--- src/rtl/display_scanout.sv ---
// Raster timing generator and framebuffer scan-out for an RGB565 panel, with render-request tracking.
// Optional build macro SCANOUT_TEST_PATTERN_EN adds a colour-bar test pattern selectable at run time.
module display_scanout #(
    parameter int H_ACTIVE = 320,
    parameter int H_FP     = 16,
    parameter int H_SYNC   = 32,
    parameter int H_BP     = 32,
    parameter int V_ACTIVE = 240,
    parameter int V_FP     = 4,
    parameter int V_SYNC   = 4,
    parameter int V_BP     = 12
) (
    input  logic                        clk,
    input  logic                        rst,
`ifdef SCANOUT_TEST_PATTERN_EN
    input  logic                        test_pattern_sel,
`endif
    output logic [$clog2(H_ACTIVE)-1:0] x_out,
    output logic [$clog2(V_ACTIVE)-1:0] y_out,
    input  logic [15:0]                 pixel_in,
    output logic [15:0]                 rgb_out,
    output logic                        hsync,
    output logic                        vsync,
    output logic                        de,
    output logic                        frame_start,
    input  logic                        frame_done,
    output logic [7:0]                  late_count
);

    localparam int H_TOTAL = H_ACTIVE + H_FP + H_SYNC + H_BP;
    localparam int V_TOTAL = V_ACTIVE + V_FP + V_SYNC + V_BP;
    localparam int HW      = $clog2(H_TOTAL);
    localparam int VW      = $clog2(V_TOTAL);
    localparam int XW      = $clog2(H_ACTIVE);
    localparam int YW      = $clog2(V_ACTIVE);

    localparam logic [HW-1:0] H_LAST       = HW'(H_TOTAL - 1);
    localparam logic [HW-1:0] H_ACT        = HW'(H_ACTIVE);
    localparam logic [HW-1:0] H_SYNC_START = HW'(H_ACTIVE + H_FP);
    localparam logic [HW-1:0] H_SYNC_END   = HW'(H_ACTIVE + H_FP + H_SYNC);
    localparam logic [VW-1:0] V_LAST       = VW'(V_TOTAL - 1);
    localparam logic [VW-1:0] V_ACT        = VW'(V_ACTIVE);
    localparam logic [VW-1:0] V_SYNC_START = VW'(V_ACTIVE + V_FP);
    localparam logic [VW-1:0] V_SYNC_END   = VW'(V_ACTIVE + V_FP + V_SYNC);

    logic [HW-1:0] h_cnt_reg;
    logic [VW-1:0] v_cnt_reg;
    logic          active;
    logic          hsync_stage0;
    logic          vsync_stage0;
    logic [1:0]    de_pipe_reg;
    logic [1:0]    hsync_pipe_reg;
    logic [1:0]    vsync_pipe_reg;
    logic [15:0]   rgb_reg;
    logic [15:0]   pixel_src;
    logic          pending_reg;
    logic [7:0]    late_reg;

    always_ff @(posedge clk or negedge rst) begin
        if (!rst) begin
            h_cnt_reg <= '0;
            v_cnt_reg <= '0;
        end else if (h_cnt_reg == H_LAST) begin
            h_cnt_reg <= '0;
            v_cnt_reg <= (v_cnt_reg == V_LAST) ? '0 : v_cnt_reg + 1'b1;
        end else begin
            h_cnt_reg <= h_cnt_reg + 1'b1;
        end
    end

    always_comb begin
        active       = (h_cnt_reg < H_ACT) && (v_cnt_reg < V_ACT);
        hsync_stage0 = !((h_cnt_reg >= H_SYNC_START) && (h_cnt_reg < H_SYNC_END));
        vsync_stage0 = !((v_cnt_reg >= V_SYNC_START) && (v_cnt_reg < V_SYNC_END));
        x_out        = active ? h_cnt_reg[XW-1:0] : '0;
        y_out        = active ? v_cnt_reg[YW-1:0] : '0;
        frame_start  = (h_cnt_reg == '0) && (v_cnt_reg == V_ACT);
    end

`ifdef SCANOUT_TEST_PATTERN_EN
    // Eight equal-width bars, index 0 at the left edge.
    localparam int BAR_W = H_ACTIVE / 8;
    localparam logic [8*16-1:0] BAR_COLORS = {
        16'h0000, 16'h001F, 16'hF800, 16'hF81F,
        16'h07E0, 16'h07FF, 16'hFFE0, 16'hFFFF
    };

    logic [7:0]  bar_hit;
    logic [15:0] pattern_color;
    logic [15:0] pattern_reg;
    logic        pattern_sel_reg;

    for (genvar gi = 0; gi < 8; gi++) begin : g_bar
        assign bar_hit[gi] = (h_cnt_reg >= HW'(gi * BAR_W));
    end

    always_comb begin
        pattern_color = BAR_COLORS[15:0];
        for (int i = 0; i < 8; i++) begin
            if (bar_hit[i]) begin
                pattern_color = BAR_COLORS[i*16 +: 16];
            end
        end
    end

    // The pattern is computed alongside the framebuffer address so it lands with the read data.
    always_ff @(posedge clk or negedge rst) begin
        if (!rst) begin
            pattern_reg     <= '0;
            pattern_sel_reg <= 1'b0;
        end else begin
            pattern_reg     <= pattern_color;
            pattern_sel_reg <= test_pattern_sel;
        end
    end

    assign pixel_src = pattern_sel_reg ? pattern_reg : pixel_in;
`else
    assign pixel_src = pixel_in;
`endif

    // Two-stage alignment: stage 1 matches the framebuffer read, stage 2 the output register.
    always_ff @(posedge clk or negedge rst) begin
        if (!rst) begin
            de_pipe_reg    <= 2'b00;
            hsync_pipe_reg <= 2'b11;
            vsync_pipe_reg <= 2'b11;
            rgb_reg        <= '0;
        end else begin
            de_pipe_reg    <= {de_pipe_reg[0], active};
            hsync_pipe_reg <= {hsync_pipe_reg[0], hsync_stage0};
            vsync_pipe_reg <= {vsync_pipe_reg[0], vsync_stage0};
            rgb_reg        <= de_pipe_reg[0] ? pixel_src : 16'h0000;
        end
    end

    assign rgb_out = rgb_reg;
    assign de      = de_pipe_reg[1];
    assign hsync   = hsync_pipe_reg[1];
    assign vsync   = vsync_pipe_reg[1];

    // A request issued while the previous one is outstanding counts as a missed frame,
    // unless the completion arrives on the same clock.
    always_ff @(posedge clk or negedge rst) begin
        if (!rst) begin
            pending_reg <= 1'b0;
            late_reg    <= '0;
        end else if (frame_start) begin
            if (pending_reg && !frame_done && (late_reg != 8'hFF)) begin
                late_reg <= late_reg + 8'd1;
            end
            pending_reg <= 1'b1;
        end else if (frame_done) begin
            pending_reg <= 1'b0;
        end
    end

    assign late_count = late_reg;

endmodule

--- config.mk ---
export PLATFORM = asap7
export DESIGN_NAME = display_scanout
export DESIGN_NICKNAME = d
export VERILOG_FILES = /design/src/rtl/display_scanout.sv
export SDC_FILE = /design/constraint.sdc
export NUM_CORES = 1
export LEC_CHECK = 0
export ABC_CLOCK_PERIOD_IN_PS = 450
export BUFFER_PORTS_ARGS = -buffer_cell BUFx4_ASAP7_75t_R
export CAP_MARGIN = 15
export CORE_UTILIZATION = 55
export CORNER = BC
export CTS_BUF_LIST = BUFx4_ASAP7_75t_R
export DETAILED_ROUTE_END_ITERATION = 7
export PLACE_DENSITY = 0.82
export SLEW_MARGIN = 15
export SYNTH_ARGS = -nofsm -noshare
export SYNTH_HDL_FRONTEND = slang
export SYNTH_SLANG_ARGS = --single-unit
--- constraint.sdc ---
# times in ps, capacitances in fF
create_clock -name clk -period 450 [get_ports clk]
set_input_delay 90 -clock clk [delete_from_list [all_inputs] [get_ports clk]]
set_output_delay 90 -clock clk [all_outputs]
set_load 2 [all_outputs]
Word level (Yosys, flattened, before mapping)

Index checks and enable logic that the tools add are counted.

Bits in registers: 49
Latch bits: 0
Bits of input ports: 19
Output and inout port bits: 45
Bits in read-only memories: 0
RAM bits: 0
Logic and storage cells: 40
Memories kept: 0

Reduce and logical (&&, ||, !) cells: 12
Bitwise logic cells: 0
Shift operators: 0
Add/sub/neg operators: 3
$lt $le $gt $ge: 6
$mul: 0
Mux-type cells: 7
Div/mod/pow operators: 0
Equality and inequality tests: 4

Operators by type and width:

| cell                                                        | number |
|---|---|
| two-way mux 9 bit                                           | 3 |
| adder 9 x 1 -> 9 bit (second input constant)                | 2 |
| == test 9 bit (second input constant)                       | 2 |
| less-than comparator 9 x 8 -> 1 bit (second input constant) | 2 |
| less-than comparator 9 bit (second input constant)          | 2 |
| two-way mux 16 bit                                          | 1 |
| == test 9 x 8 -> 1 bit (second input constant)              | 1 |
| >= comparator 9 x 8 -> 1 bit (second input constant)        | 1 |
| >= comparator 9 bit (second input constant)                 | 1 |
| zero test 9 bit                                             | 1 |
| adder 8 x 1 -> 8 bit (second input constant)                | 1 |
| two-way mux 8 bit                                           | 1 |
| != test 8 bit (second input constant)                       | 1 |
| logical AND 1 bit                                           | 6 |
| zero test 1 bit                                             | 3 |
| two-way mux 1 bit                                           | 2 |
| AND reduction 2 bit                                         | 1 |
| nonzero test 2 bit                                          | 1 |

Longest topological paths before layout

Gate-level depths: netlist (run 1).

Depth after elaboration: 4
Mapped depth: 7
Depth with buffers taken out: 5

Least setup slack after synthesis (run 1)

No wires, ideal clock.

Path type: register to output
Start: reg v_cnt_reg[4]
End: out x_out[6]
Cell stages (with the launch flop): 5
Data required time: 360.0 ps
Path buffers: 1
Path slack: 175.8 ps
Arrival: 184.2 ps
Cell sequence: DFFASRHQNx1 OR4x1 NAND3x1 BUFx2 NOR2x1

Longest elaborated chain between the ends: 3

Ends and longest elaborated chain:

| what                                | line | source |
|---|---|---|
| start: declaration                  | 47   | `logic [VW-1:0] v_cnt_reg;` |
| start signal: assignment            | 65   | `v_cnt_reg <= (v_cnt_reg == V_LAST) ? '0 : v_cnt_reg + 1'b1;` |
| less-than comparator 9 x 8 -> 1 bit | 72   | `active = (h_cnt_reg < H_ACT) && (v_cnt_reg < V_ACT);` |
| logical AND 1 bit                   | 72   |  |
| two-way mux 9 bit                   | 75   | `x_out = active ? h_cnt_reg[XW-1:0] : '0;` |
| end: declaration                    | 18   | `output logic [$clog2(H_ACTIVE)-1:0] x_out,` |

No other way between the ends.

Worst setup path after layout (run 1)

Start: reg v_cnt_reg[4]
End: out x_out[2]

The elaborated chain is that of the path after synthesis.

==> results_dict.tcl, run 1 <==
set metrics [dict create \
    status "completed" \
    tightest_slew_ps 144 \
    ir_drop_uv 1670 \
    grt_start_max_net_pins 50 \
    die_height_um 9.84 \
    layout_common_cells "BUFx4 (68), DFFASRHQNx1 (49), TIEHIx1 (49)" \
    wire_per_inst_um 1.45 \
    combPwrFrac_pct 10.2 \
    place_area_um2 43.1 \
    core_um2 58.8 \
    synthDistinctLibCells 28 \
    first_global_vias 2094 \
    finalMaxSlewViolations 0 \
    ant_nets 0 \
    area_delta_synth_final_pct 29.8 \
    rsz0062_at_grt "false" \
    largest_reg_flops 16 \
    synthCells 220 \
    synth_flop_cell "DFFASRHQNx1" \
    synthesis.area_um2 33.8 \
    finalClockSkew_ps 2.77 \
    tritoncts_num_sinks 49 \
    dieArea_um2 96.8 \
    synth_seq_cells 49 \
    p_sw_mw 0.0664 \
    grt_usage_pct 7.29 \
    fmax_mhz 2850 \
    switching_share_pct 29.1 \
    ff2ff_path_depth 5 \
    power_frac_seq_pct 52.8 \
    area.sequential_um2 18.6 \
    end_kind "output port" \
    drtIter0Drc 46 \
    crit_fanout 18 \
    wl_um 558 \
    die_w_um 9.84 \
    start_kind "register" \
    io_pins 64 \
    cts_tree "done" \
    row_count 28 \
    async_flop_share_pct 100 \
    final_util_pct 74.6 \
    cts_root_buf "BUFx4" \
    fin_crit_sh_pct 77.8 \
    initial_core_util_pct 57.5 \
    max_slew_margin_pct 55.0 \
    via_count 2205 \
    synth_area_leader_cell "DFFASRHQNx1" \
    layout_commonest_cell "BUFx4" \
    grt_pass1_wl_um 929 \
    synth.area.top_cells "DFFASRHQNx1 (55%), NOR2x1 (6.5%), AND2x2 (4.9%)" \
    design_area_um2 43.9 \
    gp_congestion 0.522 \
    max_cap_viol_count 0 \
    cts_made_buffers 5 \
    multi_input_area_um2 12.7 \
    syn_area_per_cell_um2 0.154 \
    dr.pass1.iters 3 \
    hold_viol 0 \
    setup_tns_ps 0 \
    synth_top_area_share_pct 55.0 \
    clock_path_buffers 2 \
    clkPwrFrac_pct 36.9 \
    cts_hold_buf 0 \
    whs_path_depth 1 \
    cts_setup_buffers 0 \
    cts.clk_slew.worst_paths_ps 21 \
    layout-drive-gt1-share_pct 37.2 \
    hp-class "register to register" \
    clock_latency_ps 43 \
    dp_hpwl_um 427 \
    diodes 0 \
    ys_seq_area_share_pct 55.0 \
    nNetsFinal 346 \
    cellPowerDensity_nw_per_um2 5200 \
    p_int_mw 0.162 \
    yosys_warnings 1 \
    ctsResizeCount 0 \
    finalCriticalPeriod_ps 350 \
    portBuffers 63 \
    ctsHtreeMaxLevel 2 \
    drc 0 \
    arrival_ps 260 \
    dp.cells 376 \
    required_ps 360 \
    power.leakage_nw 24.4 \
    criticalPathCategory "register to output port" \
    routed_via_density 5.74 \
    layout.cells.non_filler 384 \
    setup-violations-final 0 \
    grt_overflow 0 \
    fillers 319 \
]
## synthesized netlist by cell type (all sizes together) (4+ instances only)
library cell,n
AND2,19
AND3,4
AND4,9
BUF,11
DFFASRHQN,49
INV,38
NAND2,6
NOR2,25
OAI21,5
OR2,5
OR3,7
OR4,9
XNOR2,6
XOR2,7
## area by class of cell
type                    count  share of cell area (%)
flip-flops and latches     49                    42.3
clock buffers               5                    1.16
multi-input cells         121                    28.9
repair buffers             63                    14.7
inverters                  38                    3.79
well taps                  56                    3.72
clock inverters             3                   0.499
tie cells                  49                    4.89
## worst max-delay path: stages (launching register included)
cell and delay [ps]:
DFFASRHQNx1 59, OR4x1 41, NAND3x1 72, NOR2x1 17, BUFx4 24
## power groups by stage
| stage | combinational (mW) | clock [mW] | sequential [mW] |
|---|---|---|---|
| floorplan | 0.00942 | 0 | 0.124 |
| global placement | 0.0232 | 0 | 0.124 |
| detailed placement | 0.0234 | 0 | 0.124 |
| CTS | 0.0235 | 0.0853 | 0.121 |
| global route | 0.0246 | 0.0895 | 0.121 |
| finish | 0.0234 | 0.0843 | 0.121 |
## final timing paths
kind	start	endpoint	slack, ps
setup / recovery	v_cnt_reg[4]$_DFFE_PN0P_	x_out[2]	100
hold / removal	vsync_pipe_reg[0]$_DFF_PN1_	vsync_pipe_reg[1]$_DFF_PN1_	30
setup reg to reg	h_cnt_reg[0]$_DFF_PN0_	v_cnt_reg[7]$_DFFE_PN0P_	199
hold reg to reg	vsync_pipe_reg[0]$_DFF_PN1_	vsync_pipe_reg[1]$_DFF_PN1_	30
max in group asynchronous	rst	hsync_pipe_reg[1]$_DFF_PN1_	343
min in group asynchronous	rst	v_cnt_reg[7]$_DFFE_PN0P_	59
## per-layer routing
layer	up-vias	routed length [um]	track usage, %	share of wire (%)
M7	-	0	0	0
M6	0	0	0	0
M5	0	29	2.78	5.2
M4	41	53	2.79	9.5
M3	123	278	14.7	50
M2	1186	196	15.5	35
M1	855	-	-	-
## metrics by stage
step	setup slack [ps]	power [mW]	hold WS [ps]
2_1_floorplan	176	0.134	30.8
3_3_place_gp	150	0.148	31.0
3_5_place_dp	148	0.148	31.3
4_1_cts	98.9	0.229	29.6
5_1_grt	87.6	0.235	32.4
6_report	99.7	0.228	30.3
## kinds of logic (layout without fill, tap and decap cells)
| group | Yosys count | in the layout | share of synthesized area (%) |
|---|---|---|---|
| and+or+nand+nor | 90 | 90 | 25.5 |
| buffers and inverters | 49 | 109 | 7.33 |
| other | 1 | 49 | 0.129 |
| DFF | 49 | 49 | 55.0 |
| xor gates and xnor gates | 13 | 13 | 6.17 |
| AOI/OAI and AO/OA | 18 | 18 | 5.91 |
(Power assumes the default switching activity.)
==> run 2: changes to the inputs <==
--- a/config.mk
+++ b/config.mk
@@ -5,14 +5,15 @@
 export SDC_FILE = /design/constraint.sdc
 export NUM_CORES = 1
 export LEC_CHECK = 0
-export ABC_CLOCK_PERIOD_IN_PS = 450
+export ABC_AREA = 1
+export ABC_CLOCK_PERIOD_IN_PS = 323
 export BUFFER_PORTS_ARGS = -buffer_cell BUFx4_ASAP7_75t_R
 export CAP_MARGIN = 15
 export CORE_UTILIZATION = 55
 export CORNER = BC
 export CTS_BUF_LIST = BUFx4_ASAP7_75t_R
 export DETAILED_ROUTE_END_ITERATION = 7
-export PLACE_DENSITY = 0.82
+export PLACE_DENSITY = 0.81
 export SLEW_MARGIN = 15
 export SYNTH_ARGS = -nofsm -noshare
 export SYNTH_HDL_FRONTEND = slang
==> constraint.sdc (replaced) <==
# times in ps, capacitances in fF
create_clock -name clk -period 323 [get_ports clk]
set_input_delay 64.6 -clock clk [delete_from_list [all_inputs] [get_ports clk]]
set_output_delay 64.6 -clock clk [all_outputs]
set_load 2 [all_outputs]
==> run 2 against run 1 <==
Setup slack worse by 93 ps. Highest routed layer unchanged. Sequential power is 31% higher. Critical endpoint is now x_out[4]. Final cell count rose by 14%. Via count grew 9.6%. Hold slack got worse by 4.7 ps. Flip-flop and latch count unchanged. Utilization fell by 2.2 points. Critical path depth is 3 higher. Clock power increased by 45%. Global-route usage is 0.25 points higher.
==> results_dict.tcl, run 2 <==
set metrics [dict create \
    grt_pass1_wl_um 1060 \
    fmax_mhz 3170 \
    fin_crit_sh_pct 97.8 \
    criticalPathCategory "register to output port" \
    setup_tns_ps 0 \
    synth_area_leader_cell "DFFASRHQNx1" \
    post-place-ws_ps 57.4 \
    layout-drive-gt1-share_pct 37.7 \
    drc 0 \
    wl_m3_um 326 \
    row_count 30 \
    yosysMostFrequentCell "INVx1" \
    synth_seq_cells 49 \
    setup_ws_ps 7.21 \
    grt_usage_pct 7.54 \
    gp_congestion 0.531 \
    ctsResizeCount 0 \
    ctsHtreeMaxLevel 2 \
    diodes 0 \
    end_kind "output port" \
    core_um2 67.8 \
    tritoncts_num_sinks 49 \
    dp_hpwl_um 507 \
    io_pins 64 \
    arrival_ps 251 \
    synthesis.area_um2 38.8 \
    top_layer_used "M5" \
    layout_common_cells "BUFx4 (68), INVx1 (51), DFFASRHQNx1 (49), TIEHIx1 (49), AND2x2 (35)" \
    synthCells 265 \
    wire_per_inst_um 1.46 \
    status "completed" \
    ant_nets 0 \
    routed_via_density 5.51 \
    grt_start_max_net_pins 50 \
    syn_area_per_cell_um2 0.146 \
    tightest_slew_ps 123 \
    dieArea_um2 108 \
    ys_seq_area_share_pct 47.9 \
    largest_reg_flops 16 \
    synth_top_area_share_pct 47.9 \
    wl_um 639 \
    async_flop_share_pct 100 \
    cts_tree "done" \
    wl_m4_um 63 \
    rr_endpoint "v_cnt_reg[2]$_DFFE_PN0P_" \
    clock_path_buffers 2 \
    dr.pass1.iters 3 \
    initial_core_util_pct 57.2 \
    r2r-start "h_cnt_reg[4]$_DFF_PN0_" \
    portBuffers 63 \
    synth.area.top_cells "DFFASRHQNx1 (48%), AND2x2 (7.9%), NOR2x1 (7.2%)" \
    max_cap_viol_count 0 \
    crit_path_frequent_cell "NOR2x1" \
    finalCriticalPeriod_ps 316 \
    synth_flop_cell "DFFASRHQNx1" \
    first_global_vias 2333 \
    yosys_warnings 1 \
    crit_fanout 15 \
    cts.clk_slew.worst_paths_ps 21 \
    area_delta_synth_final_pct 26.5 \
    required_ps 258 \
    finalClockSkew_ps 3.10 \
    synthDistinctLibCells 29 \
    fillers 364 \
    via_count 2417 \
    die_w_um 10.4 \
    synthSimpleGateAreaFrac_pct 30.3 \
    clock_latency_ps 44 \
    cts_setup_buffers 0 \
    die_height_um 10.4 \
    m2_length_um 220 \
    max_slew_margin_pct 61.6 \
    ff2ff_path_depth 7 \
    regToRegSetupSlack_ps 117 \
    hp-class "input pin to async pin" \
    drtIter0Drc 30 \
    synth-xor-area-share_pct 7.44 \
    finalMaxSlewViolations 0 \
    cts_root_buf "BUFx4" \
    start_kind "register" \
    grt_overflow 0 \
    cellPowerDensity_nw_per_um2 6390 \
    rsz0062_at_grt "false" \
    cts_made_buffers 5 \
    slowest_delay_ps 60 \
    power.leakage_nw 26.8 \
    cp_slowest_cell "DFFASRHQNx1" \
    synth_comb_area_leader "simple AND/OR/NAND/NOR gates" \
    ir_drop_uv 2640 \
    cts_hold_buf 0 \
    layout_commonest_cell "BUFx4" \
    synthAdderAreaFrac_pct 0 \
    crit_start "v_cnt_reg[6]$_DFFE_PN0P_" \
    synth.top_cells.by_count "INVx1 (51), DFFASRHQNx1 (49), AND2x2 (35)" \
    hold_viol 0 \
    nNetsFinal 397 \
    setup-violations-final 0 \
    cp_cell_sequence "NOR2x1 -> AND2x2 -> INVx2 -> OA211x2 -> INVx1 -> NOR2x1 -> BUFx4" \
    synth-compound-area-share_pct 5.56 \
]
## run 2: changes by cell type after synthesis, moves of 8 or more
| cell | previous run | this run |
|---|---|---|
| NAND2x1 | 6 | 21 |
| INVx1 | 38 | 51 |
| AND4x1 | 8 | 0 |
| XOR2x2 | 7 | 17 |
| AND2x2 | 19 | 35 |
| BUFx2 | 10 | 1 |
## run 2: metrics by stage
step           instance area [um2]  power [mW]  cells  hold slack [ps]  utilization [%]
6_report                      49.1       0.313    439             25.6             72.4
5_1_grt                       49.1       0.323    439             28.6             72.4
4_1_cts                       49.1       0.315    439             31.5             72.4
3_5_place_dp                  48.3       0.197    431             31.3             71.3
3_3_place_gp                  48.3       0.196    431             31.1             71.3
2_1_floorplan                 40.9       0.177    313             30.8                -
## run 2: worst max-delay path by stage
stage	slack, ps	cells after the start	endpoint
finish	7	7	x_out[4]
global route	0.3	7	x_out[4]
CTS	7	7	x_out[4]
detailed placement	57	7	x_out[4]
global placement	62	7	x_out[4]
floorplan	98	6	x_out[6]
## run 2: worst max-delay path, delay by kind of cell (launching register included)
family | cells | cell delay (ps)
AND/OR/NAND/NOR | 3 | 44
flip-flops | 1 | 60
AO/OA/AOI/OAI | 1 | 43
buffers and inverters | 3 | 60
## run 2: kinds of logic after synthesis
group | after synthesis
other | 1
DFF | 49
xor gates and xnor gates | 18
AOI/OAI and AO/OA | 20
and+or+nand+nor | 115
buffers and inverters | 62
## run 2: cell type report
type | count | area (um2) | area share (%)
Multi-Input combinational cell | 153 | 16.8 | 34.3
Tap cell | 60 | 1.75 | 3.57
Sequential cell | 49 | 18.6 | 37.8
Clock buffer | 5 | 0.510 | 1.04
Timing Repair Buffer | 63 | 6.43 | 13.1
Clock inverter | 3 | 0.248 | 0.505
Inverter | 57 | 2.61 | 5.32
Tie cell | 49 | 2.14 | 4.37
## run 2: power by group
part	total, mW	leakage [nW]	internal (mW)	switching [mW]
clock	0.122	0.560	0.0431	0.0786
sequential	0.159	5.48	0.158	0.00112
combinational	0.0325	20.8	0.0164	0.0161
## run 2: routing by layer
metal | track usage, % | vias up
M7 | 0 | -
M6 | 0 | 0
M5 | 2.69 | 0
M4 | 2.99 | 37
M3 | 16.0 | 128
M2 | 15.0 | 1301
M1 | - | 951
